--- src/rtl/mem_arb_pkg.sv ---
// Shared types for the fetch/data memory port arbiter.
// FSM states and transaction owner encoding.
package mem_arb_pkg;

   typedef enum logic [1:0] {
      IDLE,
      REQ,
      RESP
   } state_t;

   typedef enum logic {
      OWN_DATA,
      OWN_FETCH
   } owner_t;

endpackage

--- src/rtl/mem_arb_pick.sv ---
// Priority pick between data and fetch ports.
// Data wins unless fetch has been starved STARVE_LIMIT times in a row.
module mem_arb_pick
   import mem_arb_pkg::*;
#(
   parameter int STARVE_LIMIT = 4
) (
   input  logic clk,
   input  logic rst,
   input  logic arb_en,
   input  logic if_req,
   input  logic if_flush,
   input  logic dm_req,
   output logic pick_valid,
   output logic pick_fetch
);

   localparam int CW = $clog2(STARVE_LIMIT + 1);
   localparam logic [CW-1:0] LIM = CW'(STARVE_LIMIT);

   logic [CW-1:0] starve_cnt;
   logic          fetch_ok;
   logic          force_f;

   // a flushed fetch is not a candidate this cycle
   always_comb begin
      fetch_ok   = if_req & ~if_flush;
      force_f    = fetch_ok & (starve_cnt == LIM);
      pick_valid = dm_req | fetch_ok;
      pick_fetch = force_f | (fetch_ok & ~dm_req);
   end

   always_ff @(posedge clk) begin
      if (rst) begin
         starve_cnt <= '0;
      end else if (arb_en) begin
         if (!if_req) begin
            starve_cnt <= '0;
         end else if (pick_valid) begin
            if (pick_fetch)
               starve_cnt <= '0;
            else if (starve_cnt != LIM)
               starve_cnt <= starve_cnt + 1'b1;
         end
      end
   end

endmodule

--- src/rtl/mem_port_arbiter.sv ---
// Shares one variable-latency memory between fetch and load/store.
// One outstanding transaction, req/gnt/rvalid toward memory.
module mem_port_arbiter
   import mem_arb_pkg::*;
#(
   parameter int WIDTH        = 32,
   parameter int STARVE_LIMIT = 4
) (
   input  logic             clk,
   input  logic             rst,
   input  logic             if_req,
   input  logic [WIDTH-1:0] if_addr,
   input  logic             if_flush,
   output logic [WIDTH-1:0] if_rdata,
   output logic             if_valid,
   input  logic             dm_req,
   input  logic             dm_we,
   input  logic [WIDTH-1:0] dm_addr,
   input  logic [WIDTH-1:0] dm_wdata,
   output logic [WIDTH-1:0] dm_rdata,
   output logic             dm_valid,
   output logic             stall_f,
   output logic             stall_m,
   output logic             mem_req,
   output logic             mem_we,
   output logic [WIDTH-1:0] mem_addr,
   output logic [WIDTH-1:0] mem_wdata,
   input  logic             mem_gnt,
   input  logic             mem_rvalid,
   input  logic [WIDTH-1:0] mem_rdata,
   output logic             protocol_err
);

   state_t state;
   owner_t owner;
   logic   discard;
   logic   pick_valid;
   logic   pick_fetch;
   logic   own_f;
   logic   resp_hit;

   mem_arb_pick #(
      .STARVE_LIMIT(STARVE_LIMIT)
   ) u_pick (
      .clk       (clk),
      .rst       (rst),
      .arb_en    (state == IDLE),
      .if_req    (if_req),
      .if_flush  (if_flush),
      .dm_req    (dm_req),
      .pick_valid(pick_valid),
      .pick_fetch(pick_fetch)
   );

   // reset masks a response arriving in the same cycle
   always_comb begin
      own_f    = (owner == OWN_FETCH);
      resp_hit = ~rst & (state == RESP) & mem_rvalid;
      dm_valid = resp_hit & ~own_f;
      if_valid = resp_hit & own_f & ~discard & ~if_flush;
      if_rdata = mem_rdata;
      dm_rdata = mem_rdata;
      stall_f  = if_req & ~if_valid & ~if_flush;
      stall_m  = dm_req & ~dm_valid;
   end

   always_ff @(posedge clk) begin
      if (rst) begin
         state        <= IDLE;
         owner        <= OWN_DATA;
         discard      <= 1'b0;
         mem_req      <= 1'b0;
         mem_we       <= 1'b0;
         mem_addr     <= '0;
         mem_wdata    <= '0;
         protocol_err <= 1'b0;
      end else begin
         if (mem_rvalid && state != RESP)
            protocol_err <= 1'b1;
         unique case (state)
            IDLE: begin
               if (pick_valid) begin
                  state   <= REQ;
                  discard <= 1'b0;
                  mem_req <= 1'b1;
                  if (pick_fetch) begin
                     owner     <= OWN_FETCH;
                     mem_we    <= 1'b0;
                     mem_addr  <= if_addr;
                     mem_wdata <= '0;
                  end else begin
                     owner     <= OWN_DATA;
                     mem_we    <= dm_we;
                     mem_addr  <= dm_addr;
                     mem_wdata <= dm_wdata;
                  end
               end
            end
            REQ: begin
               if (own_f && if_flush && !mem_gnt) begin
                  state   <= IDLE;
                  mem_req <= 1'b0;
                  mem_we  <= 1'b0;
               end else if (mem_gnt) begin
                  state   <= RESP;
                  mem_req <= 1'b0;
                  mem_we  <= 1'b0;
                  if (own_f && if_flush)
                     discard <= 1'b1;
               end
            end
            RESP: begin
               if (own_f && if_flush)
                  discard <= 1'b1;
               if (mem_rvalid) begin
                  state   <= IDLE;
                  discard <= 1'b0;
               end
            end
            default: state <= IDLE;
         endcase
      end
   end

endmodule
--- config.mk ---
export PLATFORM = ihp-sg13g2
export DESIGN_NAME = mem_port_arbiter
export DESIGN_NICKNAME = d
export VERILOG_FILES = /design/src/rtl/mem_arb_pkg.sv /design/src/rtl/mem_arb_pick.sv /design/src/rtl/mem_port_arbiter.sv
export SDC_FILE = /design/constraint.sdc
export NUM_CORES = 1
export LEC_CHECK = 0
export ABC_AREA = 1
export ABC_CLOCK_PERIOD_IN_PS = 1700
export BUFFER_PORTS_ARGS = -buffer_cell sg13g2_buf_2
export CAP_MARGIN = 20
export CORE_MARGIN = 17
export CORE_UTILIZATION = 48
export CTS_CLUSTER_DIAMETER = 50
export DETAILED_ROUTE_END_ITERATION = 10
export PLACE_DENSITY = 0.95
export SYNTH_ARGS = -nofsm -noshare
export SYNTH_HDL_FRONTEND = slang
export SYNTH_SLANG_ARGS = --single-unit
--- constraint.sdc ---
create_clock -name clk -period 1.7 [get_ports clk]
set_input_delay 0.085 -clock clk [delete_from_list [all_inputs] [get_ports clk]]
set_output_delay 0.085 -clock clk [all_outputs]
set_load 0.01 [all_outputs]
# Yosys cells after proc, flatten, opt, wreduce, memory -nomap -nowiden
# Cells that the tools add are included.
[totals]
reg_bits = 74
out_inout_bits = 135
in_bits = 136
[classes]
add_sub_neg = 1
bitwise = 21
reduce_logical = 12
n_eq_ne = 12
mux = 25
[op_table]
columns = ["cell", "n"]
rows = [
  ["$mux 32", 2],
  ["$and 1x1->1", 12],
  ["$mux 3", 4],
  ["$mux 1", 11],
  ["$ne 2x2->1 const B", 5],
  ["$reduce_and 3->1", 3],
  ["$mux 2", 4],
  ["$not 1->1", 7],
  ["$ne 3x3->1 const B", 2],
  ["$pmux 2 s3", 1],
  ["$pmux 1 s2", 2],
  ["$reduce_and 4->1", 1],
  ["$add 3x1->3 const B", 1],
  ["$eq 3x3->1 const B", 1],
  ["$logic_and 1x1->1", 3],
  ["$ne 3x1->1 const B", 1],
  ["$pmux 1 s3", 1],
  ["$reduce_bool 3->1", 1],
  ["$eq 2x1->1 const B", 1],
  ["$eq 2x2->1 const B", 1],
  ["$logic_not 2->1", 1],
  ["$ne 2x1->1 const B", 1],
  ["$or 1x1->1", 2],
  ["$reduce_and 2->1", 1],
  ["2 further kinds", 2],
]

# Depth between registers and ports, before layout
# Gate-level depths: netlist of the first run.
[depth]
depth_word = 9
mapped_depth = 9
mapped_depth_nobuf = 8

# Modules after synthesis
# A second synthesis of the first run with hierarchy kept.
[unflattened]
hier_cells = 446
hier_area_um2 = 6820.9
[by_module_without_submodules]
columns = ["module", "n_inst", "cells_each", "area_per_inst_um2"]
rows = [
  ["mem_port_arbiter", 1, 412, 6407.3],
  ["mem_arb_pick", 1, 34, 413.7],
]

# Worst setup path after synthesis of the first run
# Ideal clock, no wire load.
[synth_path]
kind = "flip-flop to flip-flop"
startpoint = "register u_pick.starve_cnt[0]"
endpoint = "register mem_wdata[23]"
setup_slack_ns = 0.788
n_path_buf = 3
stages_incl_launch_ff = 10
synth_period_minus_slack_ns = 0.912
setup_ns = 0.126
arrival_time_ns = 0.786
cell_sequence = "dfrbpq_1 nor2_1 nand2_1 nand2_1 nand2b_1 buf_2 buf_8 buf_2 nand3_1 a21oi_1"
[synth_via]
elab_chain_cells = 4
[synth_lines]
columns = ["item", "line", "source"]
rows = [
  ["start: declaration", "mem_arb_pick.sv:21", "logic [CW-1:0] starve_cnt;"],
  ["start signal: assignment", "mem_arb_pick.sv:43", "starve_cnt <= starve_cnt + 1'b1;"],
  ["$eq 3x3->1", "mem_arb_pick.sv:28", "force_f = fetch_ok & (starve_cnt == LIM);"],
  ["$and 1x1->1", "mem_arb_pick.sv:28", ""],
  ["$or 1x1->1", "mem_arb_pick.sv:30", "pick_fetch = force_f | (fetch_ok & ~dm_req);"],
  ["$mux 32", "mem_port_arbiter.sv:86", "if (pick_fetch) begin"],
  ["end signal: assignment", "mem_port_arbiter.sv:95", "mem_wdata <= dm_wdata;"],
  ["end: declaration", "mem_port_arbiter.sv:27", "output logic [WIDTH-1:0] mem_wdata,"],
]
# Every way passes these cells.
# A chain may end at the register's enable or synchronous reset.

# Worst setup path in the final report of the first run
[layout_path]
startpoint = "register state[0]"
endpoint = "register mem_addr[0]"
[layout_via]
elab_chain_cells = 2
[layout_lines]
columns = ["item", "line", "source"]
rows = [
  ["start: declaration", "mem_port_arbiter.sv:34", "state_t state;"],
  ["start signal: assignment", "mem_port_arbiter.sv:69", "state <= IDLE;"],
  ["start signal: assignment", "mem_port_arbiter.sv:83", "state <= REQ;"],
  ["start signal: assignment", "mem_port_arbiter.sv:101", "state <= IDLE;"],
  ["$logic_not 2->1", "mem_port_arbiter.sv:80", "unique case (state)"],
  ["$reduce_and 2->1 (no source line)", "--", ""],
  ["end signal: assignment", "mem_port_arbiter.sv:89", "mem_addr <= if_addr;"],
  ["end signal: assignment", "mem_port_arbiter.sv:94", "mem_addr <= dm_addr;"],
  ["end: declaration", "mem_port_arbiter.sv:26", "output logic [WIDTH-1:0] mem_addr,"],
]
# Every way passes these cells.

==> impl_results.md, run 1 <==
- Outcome: complete, but fails checks
- Failing checks: max-fanout violations
- Die area: 23940 µm²
- Logic pwr share: 0.179
- Yosys top cell area share: 0.5182
- Cell taking the most area after synthesis: dfrbpq_1
- Sequential share of power: 0.564
- Clock latency at the later pin of the worst-skew pair: 0.34 ns
- Slew @ Worst Pin: 0.1975 ns
- Clk network pwr share: 0.257
- Crit Path Category: reg2reg
- Worst R2R Setup Slack: 0.06 ns
- WL final: 22.06 mm
- Ant. Diodes: 0
- Routed wl Metal4: 2.201 mm
- Metal2 WL: 12.34 mm
- Non-Filler Instances: 795
- Final setup vio count: 0
- Grt ovf: 0
- WP data required: 1.92 ns
- Hold depth: 3
- DP Cell Count: 670
- DRC: 0
- Initial core utilization: 0.4975
- HP Start: dm_addr[6]
- Power Total: 4.678 mW
- Initial antenna violation count: 0
- Finished Cell Area: 10700 µm²
- Int Pwr: 3.714 mW
- Die width: 154.7 µm
- Final Net Count: 927
- Hpwl dp: 14.63 mm
- Synthesis warning total: 1
- Synth top area cells: dfrbpq_1, a21oi_1, nand2_1
- Max FO, Critical Path: 7
- Avg WL per Cell: 27.75 µm
- Worst Setup End Kind: register
- Mapped Area: 6996 µm²
- Static leakage: 306.4 nW
- Vias per inst: 5.860
- Area occupied by multi-input gates: 2431 µm²
- Final ANT Viol Nets: 0
- Min-delay worst type: in2reg
- P_sw: 0.9637 mW
- Die H: 154.7 µm
- Initial DRT Pass Iterations: 4
- Fin. max-slew vios: 0
- Post-Synthesis Mean Instance Area: 14.76 µm²
- Final core utilization: 0.7608
- PwrDens: 437.3 nW/µm²
- Min Clock Period, post-route: 1.644 ns
- GR Util All Layers: 0.1230
- First-pass GRT wire length: 32.82 mm
- Port bufs: 174
- CTS tree: built
- Count of cell types in the netlist: 21
- Seq/Total Area, Yosys: 0.5182
- First DRT Iteration DRCs: 412
- FF+latch count, synth: 74
- # Taps: 0
- RR Startpoint: state[0]$_SDFFE_PP0P_
- H-tree levels: 4
- CTS buffer count: 17
- Post-Place Worst Slack: 0.3905 ns
- Final Hold Fails: 0
- Clock sinks: 74
- Final WS setup: 0.05582 ns
- CORE AREA: 14060 µm²
- Share of cells above drive strength 1: 0.2642
- Reg2Reg Depth: 9
- Arrival time of the worst setup path: 1.86 ns
- Net Sw Frac: 0.2060
- Synth-to-Final Area Change: 52.90%
- Worst Hold End: mem_addr[6]$_SDFFE_PP0P_
- Rel. slew slack: 0.9212
- CTS Buffer Depth: 2
- Setup crit start kind: register
- Pins over their fanout limit: 1
- Cells after Synth: 474
- Part of the cycle the worst path needs: 0.9672
- DP Area: 8600 µm²
- Maximum vdd drop: 14040 µV
- Placer Congestion: 0.5493
- DR vias: 4659
- R2r endpoint: mem_addr[0]$_SDFFE_PP0P_
- Clk slew on worst S/H paths: 0.04 ns
- Filler instances: 596
- Root buffer cell: buf_4
- Maximum clock rate: 608.2 MHz
- Number of core rows: 31
- Sequential Area: 3625 µm²
- Largest net degree at the start of global routing: 17
- DR WL Metal3: 7.518 mm
- Maxcap violations: 0
- Vias in the first global route: 4458
- Worst Skew: 0.005377 ns
- Io pins: 271
==> routing by layer <==
layer,vias to the layer above,part of all wire,GRT usage
Metal1,2138,-,-
Metal2,2187,0.56,0.3553
Metal3,332,0.34,0.1479
Metal4,2,0.10,0.01600
Metal5,-,0,0
==> power by group through the flow <==
stage | combinational, mW | sequential [mW] | clock, mW
after floorplan | 0.340 | 2.67 | 0
after global placement | 0.572 | 2.65 | 0
after detailed placement | 0.597 | 2.65 | 0
after CTS | 0.785 | 2.63 | 1.21
after global routing | 0.900 | 2.65 | 1.29
final | 0.836 | 2.64 | 1.20
==> final cells by class <==
type                            count  area share
Sequential cell                    74      0.3389
Clock inverter                      6    0.003053
Inverter                           18    0.009837
Timing Repair Buffer              322      0.3341
Multi-Input combinational cell    284      0.2273
Clock buffer                       17     0.03663
Tie cell                           74     0.05020
==> synthesized netlist by cell type, drive strengths merged <==
| library cell | instances |
|---|---|
| buf | 97 |
| inv | 18 |
| nor2b | 3 |
| and4 | 1 |
| a21oi | 103 |
| a22oi | 1 |
| dfrbpq | 74 |
| and2 | 1 |
| nand2b | 2 |
| nand2 | 81 |
| nor2 | 14 |
| tiehi | 1 |
| o21ai | 38 |
| nor3 | 1 |
| nand3 | 39 |
==> worst max-delay path, cell delays in order, from the launching register on <==
cell and delay (ns):
dfrbpq_1 0.22, nor2_2 0.12, inv_1 0.07, a21oi_2 0.14, inv_2 0.10, buf_2 0.14
buf_2 0.14, a21oi_1 0.10, a21oi_1 0.09, dlygate4sd3_1 0.41
==> sequential cells by signal, indices dropped and copies added, names as in the netlist <==
register,flops
discard,1
own_f,1
u_pick.starve_cnt,3
mem_wdata,32
mem_req,1
mem_addr,32
state,2
mem_we,1
protocol_err,1
==> through the flow <==
step / hold WS [ns] / setup TNS (ns)
after floorplan: 0.1954 / 0
after global placement: 0.1701 / 0
after detailed placement: 0.1701 / 0
after CTS: 0.0009571 / 0
after global routing: 0.008772 / -0.0003233
final: 0.01797 / 0
==> cell usage in the layout (no fill, tap or decap), drive strengths merged <==
cell and count:
o21ai 38, nor2 14, nor2b 3, nand3 39
buf 240, inv 24, dlygate4sd3 99, dfrbpq 74
nor3 1, a21oi 103, nand2 81, a22oi 1
tiehi 74, nand2b 2, and4 1, and2 1
==> repair_timing <==
action / CTS / global route
hold buffers: 99 / 0
resized for setup: 0 / 14
endpoints found under the hold margin: 66 / 0
endpoints found under the setup margin: 0 / 25
setup buffers: 0 / 3
==> logic make-up (layout without fill, tap and decap cells) <==
| group | Yosys count | after routing | share of synthesized area |
|---|---|---|---|
| other | 1 | 74 | 0.001037 |
| buffers and inverters | 115 | 363 | 0.1349 |
| DFF | 74 | 74 | 0.5182 |
| and+or+nand+nor | 142 | 142 | 0.1608 |
| AOI/OAI and AO/OA | 142 | 142 | 0.1852 |
==> how the worst max path moves through the flow <==
stage	from	endpoint
after floorplan	u_pick.starve_cnt[0]$_SDFFE_PP0P_	mem_wdata[23]$_SDFFE_PP0P_
after global placement	state[0]$_SDFFE_PP0P_	mem_addr[8]$_SDFFE_PP0P_
after detailed placement	u_pick.starve_cnt[0]$_SDFFE_PP0P_	mem_wdata[13]$_SDFFE_PP0P_
after CTS	state[0]$_SDFFE_PP0P_	mem_addr[9]$_SDFFE_PP0P_
after global routing	u_pick.starve_cnt[0]$_SDFFE_PP0P_	mem_addr[13]$_SDFFE_PP0P_
final	state[0]$_SDFFE_PP0P_	mem_addr[0]$_SDFFE_PP0P_
Note: power is estimated with default switching activity, not from simulation.
==> run 2: changes to the inputs <==
--- a/config.mk
+++ b/config.mk
@@ -6,7 +6,7 @@
 export NUM_CORES = 1
 export LEC_CHECK = 0
 export ABC_AREA = 1
-export ABC_CLOCK_PERIOD_IN_PS = 1700
+export ABC_CLOCK_PERIOD_IN_PS = 2000
 export BUFFER_PORTS_ARGS = -buffer_cell sg13g2_buf_2
 export CAP_MARGIN = 20
 export CORE_MARGIN = 17
@@ -14,6 +14,7 @@
 export CTS_CLUSTER_DIAMETER = 50
 export DETAILED_ROUTE_END_ITERATION = 10
 export PLACE_DENSITY = 0.95
+export SKIP_CTS_REPAIR_TIMING = 1
 export SYNTH_ARGS = -nofsm -noshare
 export SYNTH_HDL_FRONTEND = slang
 export SYNTH_SLANG_ARGS = --single-unit
==> constraint.sdc (replaced) <==
create_clock -name clk -period 2 [get_ports clk]
set_input_delay 0.1 -clock clk [delete_from_list [all_inputs] [get_ports clk]]
set_output_delay 0.1 -clock clk [all_outputs]
set_load 0.01 [all_outputs]
==> impl_results.md, run 2 (synthesis results as in run 1) <==
- DRC: 0 (unchanged)
- Final Hold Fails: 0 (unchanged)
- Vias per inst: 5.803 (was 5.860)
- Initial DRT Pass Iterations: 5 (was 4)
- Arrival time of the worst setup path: 2.13 ns (was 1.86 ns)
- Clk slew on worst S/H paths: 0.03 ns (was 0.04 ns)
- Static leakage: 318.5 nW (was 306.4 nW)
- Final setup vio count: 0 (unchanged)
- Slew @ Worst Pin: 0.2680 ns (was 0.1975 ns)
- Io pins: 271 (unchanged)
- Die width: 154.7 µm (unchanged)
- Synth-to-Final Area Change: 49.38% (was 52.90%)
- Outcome: complete, but fails checks (unchanged)
- Int Pwr: 3.128 mW (was 3.714 mW)
- Final WS setup: 0.08223 ns (was 0.05582 ns)
- Min Clock Period, post-route: 1.918 ns (was 1.644 ns)
- PwrDens: 375.5 nW/µm² (was 437.3 nW/µm²)
- Pins over their fanout limit: 1 (unchanged)
- Ant. Diodes: 0 (unchanged)
- Failing checks: max-fanout violations (unchanged)
- Root buffer cell: buf_4 (unchanged)
- CTS tree: built (unchanged)
- First DRT Iteration DRCs: 306 (was 412)
- Setup crit start kind: register (unchanged)
- Crit-path most repeated cell: nand2_1
- Maximum vdd drop: 4220 µV (was 14040 µV)
- Filler instances: 586 (was 596)
- First-pass GRT wire length: 26.20 mm (was 32.82 mm)
- Final Net Count: 912 (was 927)
- CTS Buffer Depth: 2 (unchanged)
- Hpwl dp: 14.27 mm (was 14.63 mm)
- Largest net degree at the start of global routing: 17 (unchanged)
- Hold depth: 3 (unchanged)
- Clock latency at the later pin of the worst-skew pair: 0.33 ns (was 0.34 ns)
- Post-Place Worst Slack: 0.5834 ns (was 0.3905 ns)
- Die H: 154.7 µm (unchanged)
- Initial core utilization: 0.4975 (unchanged)
- DR vias: 4526 (was 4659)
- P_sw: 0.7965 mW (was 0.9637 mW)
- Initial antenna violation count: 0 (unchanged)
- Crit Path Category: reg2reg (unchanged)
- Sequential share of power: 0.571 (was 0.564)
- Maximum clock rate: 521.4 MHz (was 608.2 MHz)
- GR Util All Layers: 0.09719 (was 0.1230)
- Most frequent cells in the layout: buf_2, a21oi_1, dlygate4sd3_1 (unchanged)
- Final core utilization: 0.7432 (was 0.7608)
- Avg WL per Cell: 27.51 µm (was 27.75 µm)
- Power Total: 3.924 mW (was 4.678 mW)
- Grt ovf: 0 (unchanged)
- Maxcap violations: 0 (unchanged)
- H-tree levels: 4 (unchanged)
- Port bufs: 174 (unchanged)
- Net Sw Frac: 0.2030 (was 0.2060)
- Worst Setup End Kind: register (unchanged)
- Largest regs: mem_addr x32, mem_wdata x32, u_pick.starve_cnt x3 (unchanged)
- CP Cell Sequence: nor2_1, nand2_1, nand2_1, nand2b_1, inv_2, buf_1, buf_1, nand2_1, a21oi_1, dlygate4sd3_1 (was nor2_2, inv_1, a21oi_2, inv_2, buf_2, buf_2, a21oi_1, a21oi_1, dlygate4sd3_1)
- Reg2Reg Depth: 10 (was 9)
- WP buf/inv: 4 (was 5)
- CP max stage cell: dlygate4sd3_1 (unchanged)
- WP data required: 2.21 ns (was 1.92 ns)
- Clock sinks: 74 (unchanged)
- # Taps: 0 (unchanged)
- Final ANT Viol Nets: 0 (unchanged)
- Share of cells above drive strength 1: 0.2500 (was 0.2642)
- CORE AREA: 14060 µm² (unchanged)
- Min Hold Slack: 0.01006 ns (was 0.01797 ns)
- CTS buffer count: 17 (unchanged)
- Min-delay worst type: in2reg (unchanged)
- WL final: 21.46 mm (was 22.06 mm)
- Die area: 23940 µm² (unchanged)
- Worst Skew: 0.006152 ns (was 0.005377 ns)
- Part of the cycle the worst path needs: 0.9589 (was 0.9672)
- Max FO, Critical Path: 8 (was 7)
- Vias in the first global route: 3873 (was 4458)
- Placer Congestion: 0.5486 (was 0.5493)
- Cell family with the largest share of critical-path delay: buffers and inverters (unchanged)
- Leading cell type in the layout, fill and taps excluded: buf_2 (unchanged)
- Largest stage delay on the critical path: 0.38 ns (was 0.41 ns)
- Setup TNS Final: 0 ns (unchanged)
- Logic pwr share: 0.170 (was 0.179)
- Number of core rows: 31 (unchanged)
- Rel. slew slack: 0.8931 (was 0.9212)
- Clk network pwr share: 0.259 (was 0.257)
- Cell depth of the worst setup path: 10 (was 9)
- Fin. max-slew vios: 0 (unchanged)
[run 2: area by class of cell]
cell class / instances / area (µm²) / share of cell area
Sequential cell: 74 / 3625 / 0.3469
Timing Repair Buffer: 307 / 3342 / 0.3198
Multi-Input combinational cell: 284 / 2420 / 0.2316
Tie cell: 74 / 537.1 / 0.05139
Clock buffer: 17 / 391.9 / 0.03750
Inverter: 18 / 101.6 / 0.009722
Clock inverter: 6 / 32.66 / 0.003125
[run 2: worst reg2reg max path, delay by kind of cell, from the launching register on]
kind                   cells  stage delay [ns]
AND/OR/NAND/NOR            5             0.63
AO/OA/AOI/OAI              1             0.09
buffers and inverters      4             0.88
flip-flops                 1             0.20
[run 2: through the flow]
| stage | std cells | cell area [µm²] |
|---|---|---|
| floorplan | 547 | 7526 |
| finish | 780 | 10450 |
| global placement | 669 | 8589 |
| CTS | 692 | 9014 |
| detailed placement | 669 | 8589 |
| global route | 780 | 10450 |
[run 2: power by group through the flow]
stage / logic [mW] / clock network [mW] / registers [mW]
2_1_floorplan: 0.289 / 0 / 2.27
3_3_place_gp: 0.480 / 0 / 2.25
3_5_place_dp: 0.500 / 0 / 2.26
4_1_cts: 0.505 / 1.03 / 2.24
5_1_grt: 0.722 / 1.10 / 2.25
6_report: 0.666 / 1.02 / 2.24
[run 2: worst paths after layout]
check | from | to | slack (ns)
worst max-delay path | u_pick.starve_cnt[0]$_SDFFE_PP0P_ | mem_addr[10]$_SDFFE_PP0P_ | 0.08
worst min-delay path | dm_addr[20] | mem_addr[20]$_SDFFE_PP0P_ | 0.01
worst max register to register | u_pick.starve_cnt[0]$_SDFFE_PP0P_ | mem_addr[10]$_SDFFE_PP0P_ | 0.08
worst min register to register | protocol_err$_SDFFE_PP0P_ | protocol_err$_SDFFE_PP0P_ | 0.30
[run 2: metal layers]
layer | wire [µm] | GRT usage
Metal4 | 2141 | 0.006858
Metal3 | 7164 | 0.1287
Metal2 | 12140 | 0.2711
Metal5 | 11 | 0
==> run 3: changes to the inputs <==
--- a/config.mk
+++ b/config.mk
@@ -10,11 +10,12 @@
 export BUFFER_PORTS_ARGS = -buffer_cell sg13g2_buf_2
 export CAP_MARGIN = 20
 export CORE_MARGIN = 17
-export CORE_UTILIZATION = 48
+export CORE_UTILIZATION = 45
 export CTS_CLUSTER_DIAMETER = 50
 export DETAILED_ROUTE_END_ITERATION = 10
-export PLACE_DENSITY = 0.95
+export PLACE_DENSITY = 0.91
 export SKIP_CTS_REPAIR_TIMING = 1
+export SLEW_MARGIN = 20
 export SYNTH_ARGS = -nofsm -noshare
 export SYNTH_HDL_FRONTEND = slang
 export SYNTH_SLANG_ARGS = --single-unit
==> impl_results.md, run 3 (synthesis results as in run 1) <==
- WP data required: 2.21 ns (about the same)
- Int Pwr: 3.134 mW (was 3.128 mW)
- Max FO, Critical Path: 8 (unchanged)
- Setup crit start kind: register (unchanged)
- DRC: 0 (unchanged)
- DR vias: 4510 (was 4526)
- Clock sinks: 74 (unchanged)
- Final WS setup: 0.1569 ns (was 0.08223 ns)
- Leading cell type in the layout, fill and taps excluded: buf_2 (unchanged)
- Synth-to-Final Area Change: 49.97% (was 49.38%)
- CORE AREA: 15040 µm² (was 14060 µm²)
- CP Cell Sequence: nor2_2, inv_1, a21oi_2, buf_1, buf_1, o21ai_1, a21oi_1, dlygate4sd3_1 (was nor2_1, nand2_1, nand2_1, nand2b_1, inv_2, buf_1, buf_1, nand2_1, a21oi_1, dlygate4sd3_1)
- H-tree levels: 4 (unchanged)
- Final Net Count: 914 (was 912)
- Post-Place Worst Slack: 0.4522 ns (was 0.5834 ns)
- Maximum clock rate: 542.6 MHz (was 521.4 MHz)
- Die H: 158.7 µm (was 154.7 µm)
- Number of core rows: 32 (was 31)
- Failing checks: max-fanout violations (unchanged)
- WL final: 20.78 mm (was 21.46 mm)
- Die area: 25180 µm² (was 23940 µm²)
- Non-Filler Instances: 782 (was 780)
- Clk slew on worst S/H paths: 0.04 ns (was 0.03 ns)
- R2r endpoint: mem_addr[16]$_SDFFE_PP0P_ (was mem_addr[10]$_SDFFE_PP0P_)
- Pins over their fanout limit: 1 (unchanged)
- Clk network pwr share: 0.259 (about the same)
- Net Sw Frac: 0.2033 (was 0.2030)
- CP max stage cell: dlygate4sd3_1 (unchanged)
- Vias per inst: 5.767 (was 5.803)
- CTS Buffer Depth: 2 (unchanged)
- Final core utilization: 0.6978 (was 0.7432)
- Slew @ Worst Pin: 0.2140 ns (was 0.2680 ns)
- Final ANT Viol Nets: 0 (unchanged)
- Maxcap violations: 0 (unchanged)
- Hpwl dp: 14.24 mm (was 14.27 mm)
- WP buf/inv: 4 (unchanged)
- Min-delay worst type: in2reg (unchanged)
- Sequential share of power: 0.569 (was 0.571)
- Share of cells above drive strength 1: 0.2494 (was 0.2500)
- Worst R2R Setup Slack: 0.16 ns (was 0.08 ns)
- # Taps: 0 (unchanged)
- Grt ovf: 0 (unchanged)
- Worst Hold End: mem_addr[10]$_SDFFE_PP0P_ (was mem_addr[20]$_SDFFE_PP0P_)
- PwrDens: 375.0 nW/µm² (was 375.5 nW/µm²)
- DP Cell Count: 668 (was 669)
- Fin. max-slew vios: 0 (unchanged)
- Outcome: complete, but fails checks (unchanged)
- Ant. Diodes: 0 (unchanged)
- Io pins: 271 (unchanged)
- DP Area: 8582 µm² (was 8589 µm²)
- HP Start: dm_addr[10] (was dm_addr[20])
- First DRT Iteration DRCs: 376 (was 306)
- Clock latency at the later pin of the worst-skew pair: 0.33 ns (about the same)
- Most frequent cells in the layout: buf_2, a21oi_1, dlygate4sd3_1 (unchanged)
- Reg2Reg Depth: 8 (was 10)
- Rel. slew slack: 0.9147 (was 0.8931)
- Port bufs: 174 (unchanged)
- RR Startpoint: state[0]$_SDFFE_PP0P_ (was u_pick.starve_cnt[0]$_SDFFE_PP0P_)
- Part of the cycle the worst path needs: 0.9215 (was 0.9589)
- Largest regs: mem_addr x32, mem_wdata x32, u_pick.starve_cnt x3 (unchanged)
- GR Util All Layers: 0.09019 (was 0.09719)
- Final setup vio count: 0 (unchanged)
- Arrival time of the worst setup path: 2.05 ns (was 2.13 ns)
- Finished Cell Area: 10490 µm² (was 10450 µm²)
- Initial antenna violation count: 0 (unchanged)
- Hold depth: 3 (unchanged)
- Largest stage delay on the critical path: 0.42 ns (was 0.38 ns)
- RSZ-0062 raised after global routing: no
- Min Clock Period, post-route: 1.843 ns (was 1.918 ns)
- Largest net degree at the start of global routing: 17 (unchanged)
- Power Total: 3.934 mW (was 3.924 mW)
- Setup TNS Final: 0 ns (unchanged)
- CTS tree: built (unchanged)
- Crit Path Category: reg2reg (unchanged)
- Vias in the first global route: 3773 (was 3873)
- Die width: 158.7 µm (was 154.7 µm)
- Static leakage: 378.5 nW (was 318.5 nW)
- Cell family with the largest share of critical-path delay: buffers and inverters (unchanged)
- Final Hold Fails: 0 (unchanged)
- First-pass GRT wire length: 25.98 mm (was 26.20 mm)
- Initial DRT Pass Iterations: 5 (unchanged)
- P_sw: 0.7998 mW (was 0.7965 mW)
- Worst Setup End Kind: register (unchanged)
- Root buffer cell: buf_4 (unchanged)
- Logic pwr share: 0.171 (was 0.170)
- Maximum vdd drop: 6996 µV (was 4220 µV)
- Initial core utilization: 0.4653 (was 0.4975)
- Avg WL per Cell: 26.58 µm (was 27.51 µm)
- Crit-path most repeated cell: buf_1 (was nand2_1)
- Placer Congestion: 0.5436 (was 0.5486)
- Worst Skew: 0.004393 ns (was 0.006152 ns)
- CTS buffer count: 17 (unchanged)
- Min Hold Slack: 0.009044 ns (was 0.01006 ns)
[run 3: changes by cell type in the layout (fill, tap and decap cells not counted), sizes merged]
| cell | before | now |
|---|---|---|
| buf | 236 | 235 |
| dlygate4sd3 | 88 | 91 |
[run 3: layer usage]
metal	track usage	wire length, µm
Metal2	0.2673	11710
Metal3	0.1096	6734
Metal4	0.004280	2332
Metal5	0	9
[run 3: power by group through the flow]
stage,registers [mW],clock network (mW),logic (mW)
floorplan,2.27,0,0.289
global placement,2.25,0,0.481
detailed placement,2.25,0,0.503
CTS,2.23,1.04,0.505
global route,2.25,1.11,0.730
finish,2.24,1.02,0.675
[run 3: worst max-delay path by stage]
stage,start,end,slack (ns),cells after the start
CTS,u_pick.starve_cnt[0]$_SDFFE_PP0P_,mem_wdata[17]$_SDFFE_PP0P_,0.45,10
finish,state[0]$_SDFFE_PP0P_,mem_addr[16]$_SDFFE_PP0P_,0.16,8
detailed placement,u_pick.starve_cnt[0]$_SDFFE_PP0P_,mem_wdata[17]$_SDFFE_PP0P_,0.45,10
global placement,state[0]$_SDFFE_PP0P_,mem_wdata[25]$_SDFFE_PP0P_,0.56,8
global route,u_pick.starve_cnt[0]$_SDFFE_PP0P_,mem_addr[23]$_SDFFE_PP0P_,0.04,10
floorplan,u_pick.starve_cnt[0]$_SDFFE_PP0P_,mem_wdata[23]$_SDFFE_PP0P_,1.09,9
[run 3: area by class of cell]
cell class / count / area (µm²)
sequential: 74 / 3625
inverter: 18 / 101.6
tie: 74 / 537.1
multi-input combinational: 284 / 2420
timing repair buffer: 309 / 3384
clock inverter: 6 / 32.66
clock buffer: 17 / 391.9
fill: 670 / 4545
[run 3: worst reg2reg max path, stage by stage (launching register included)]
cell and delay [ns]:
dfrbpq_1 0.22, nor2_2 0.11, inv_1 0.06, a21oi_2 0.17, buf_1 0.24, buf_1 0.24, o21ai_1 0.14, a21oi_1 0.13
dlygate4sd3_1 0.42
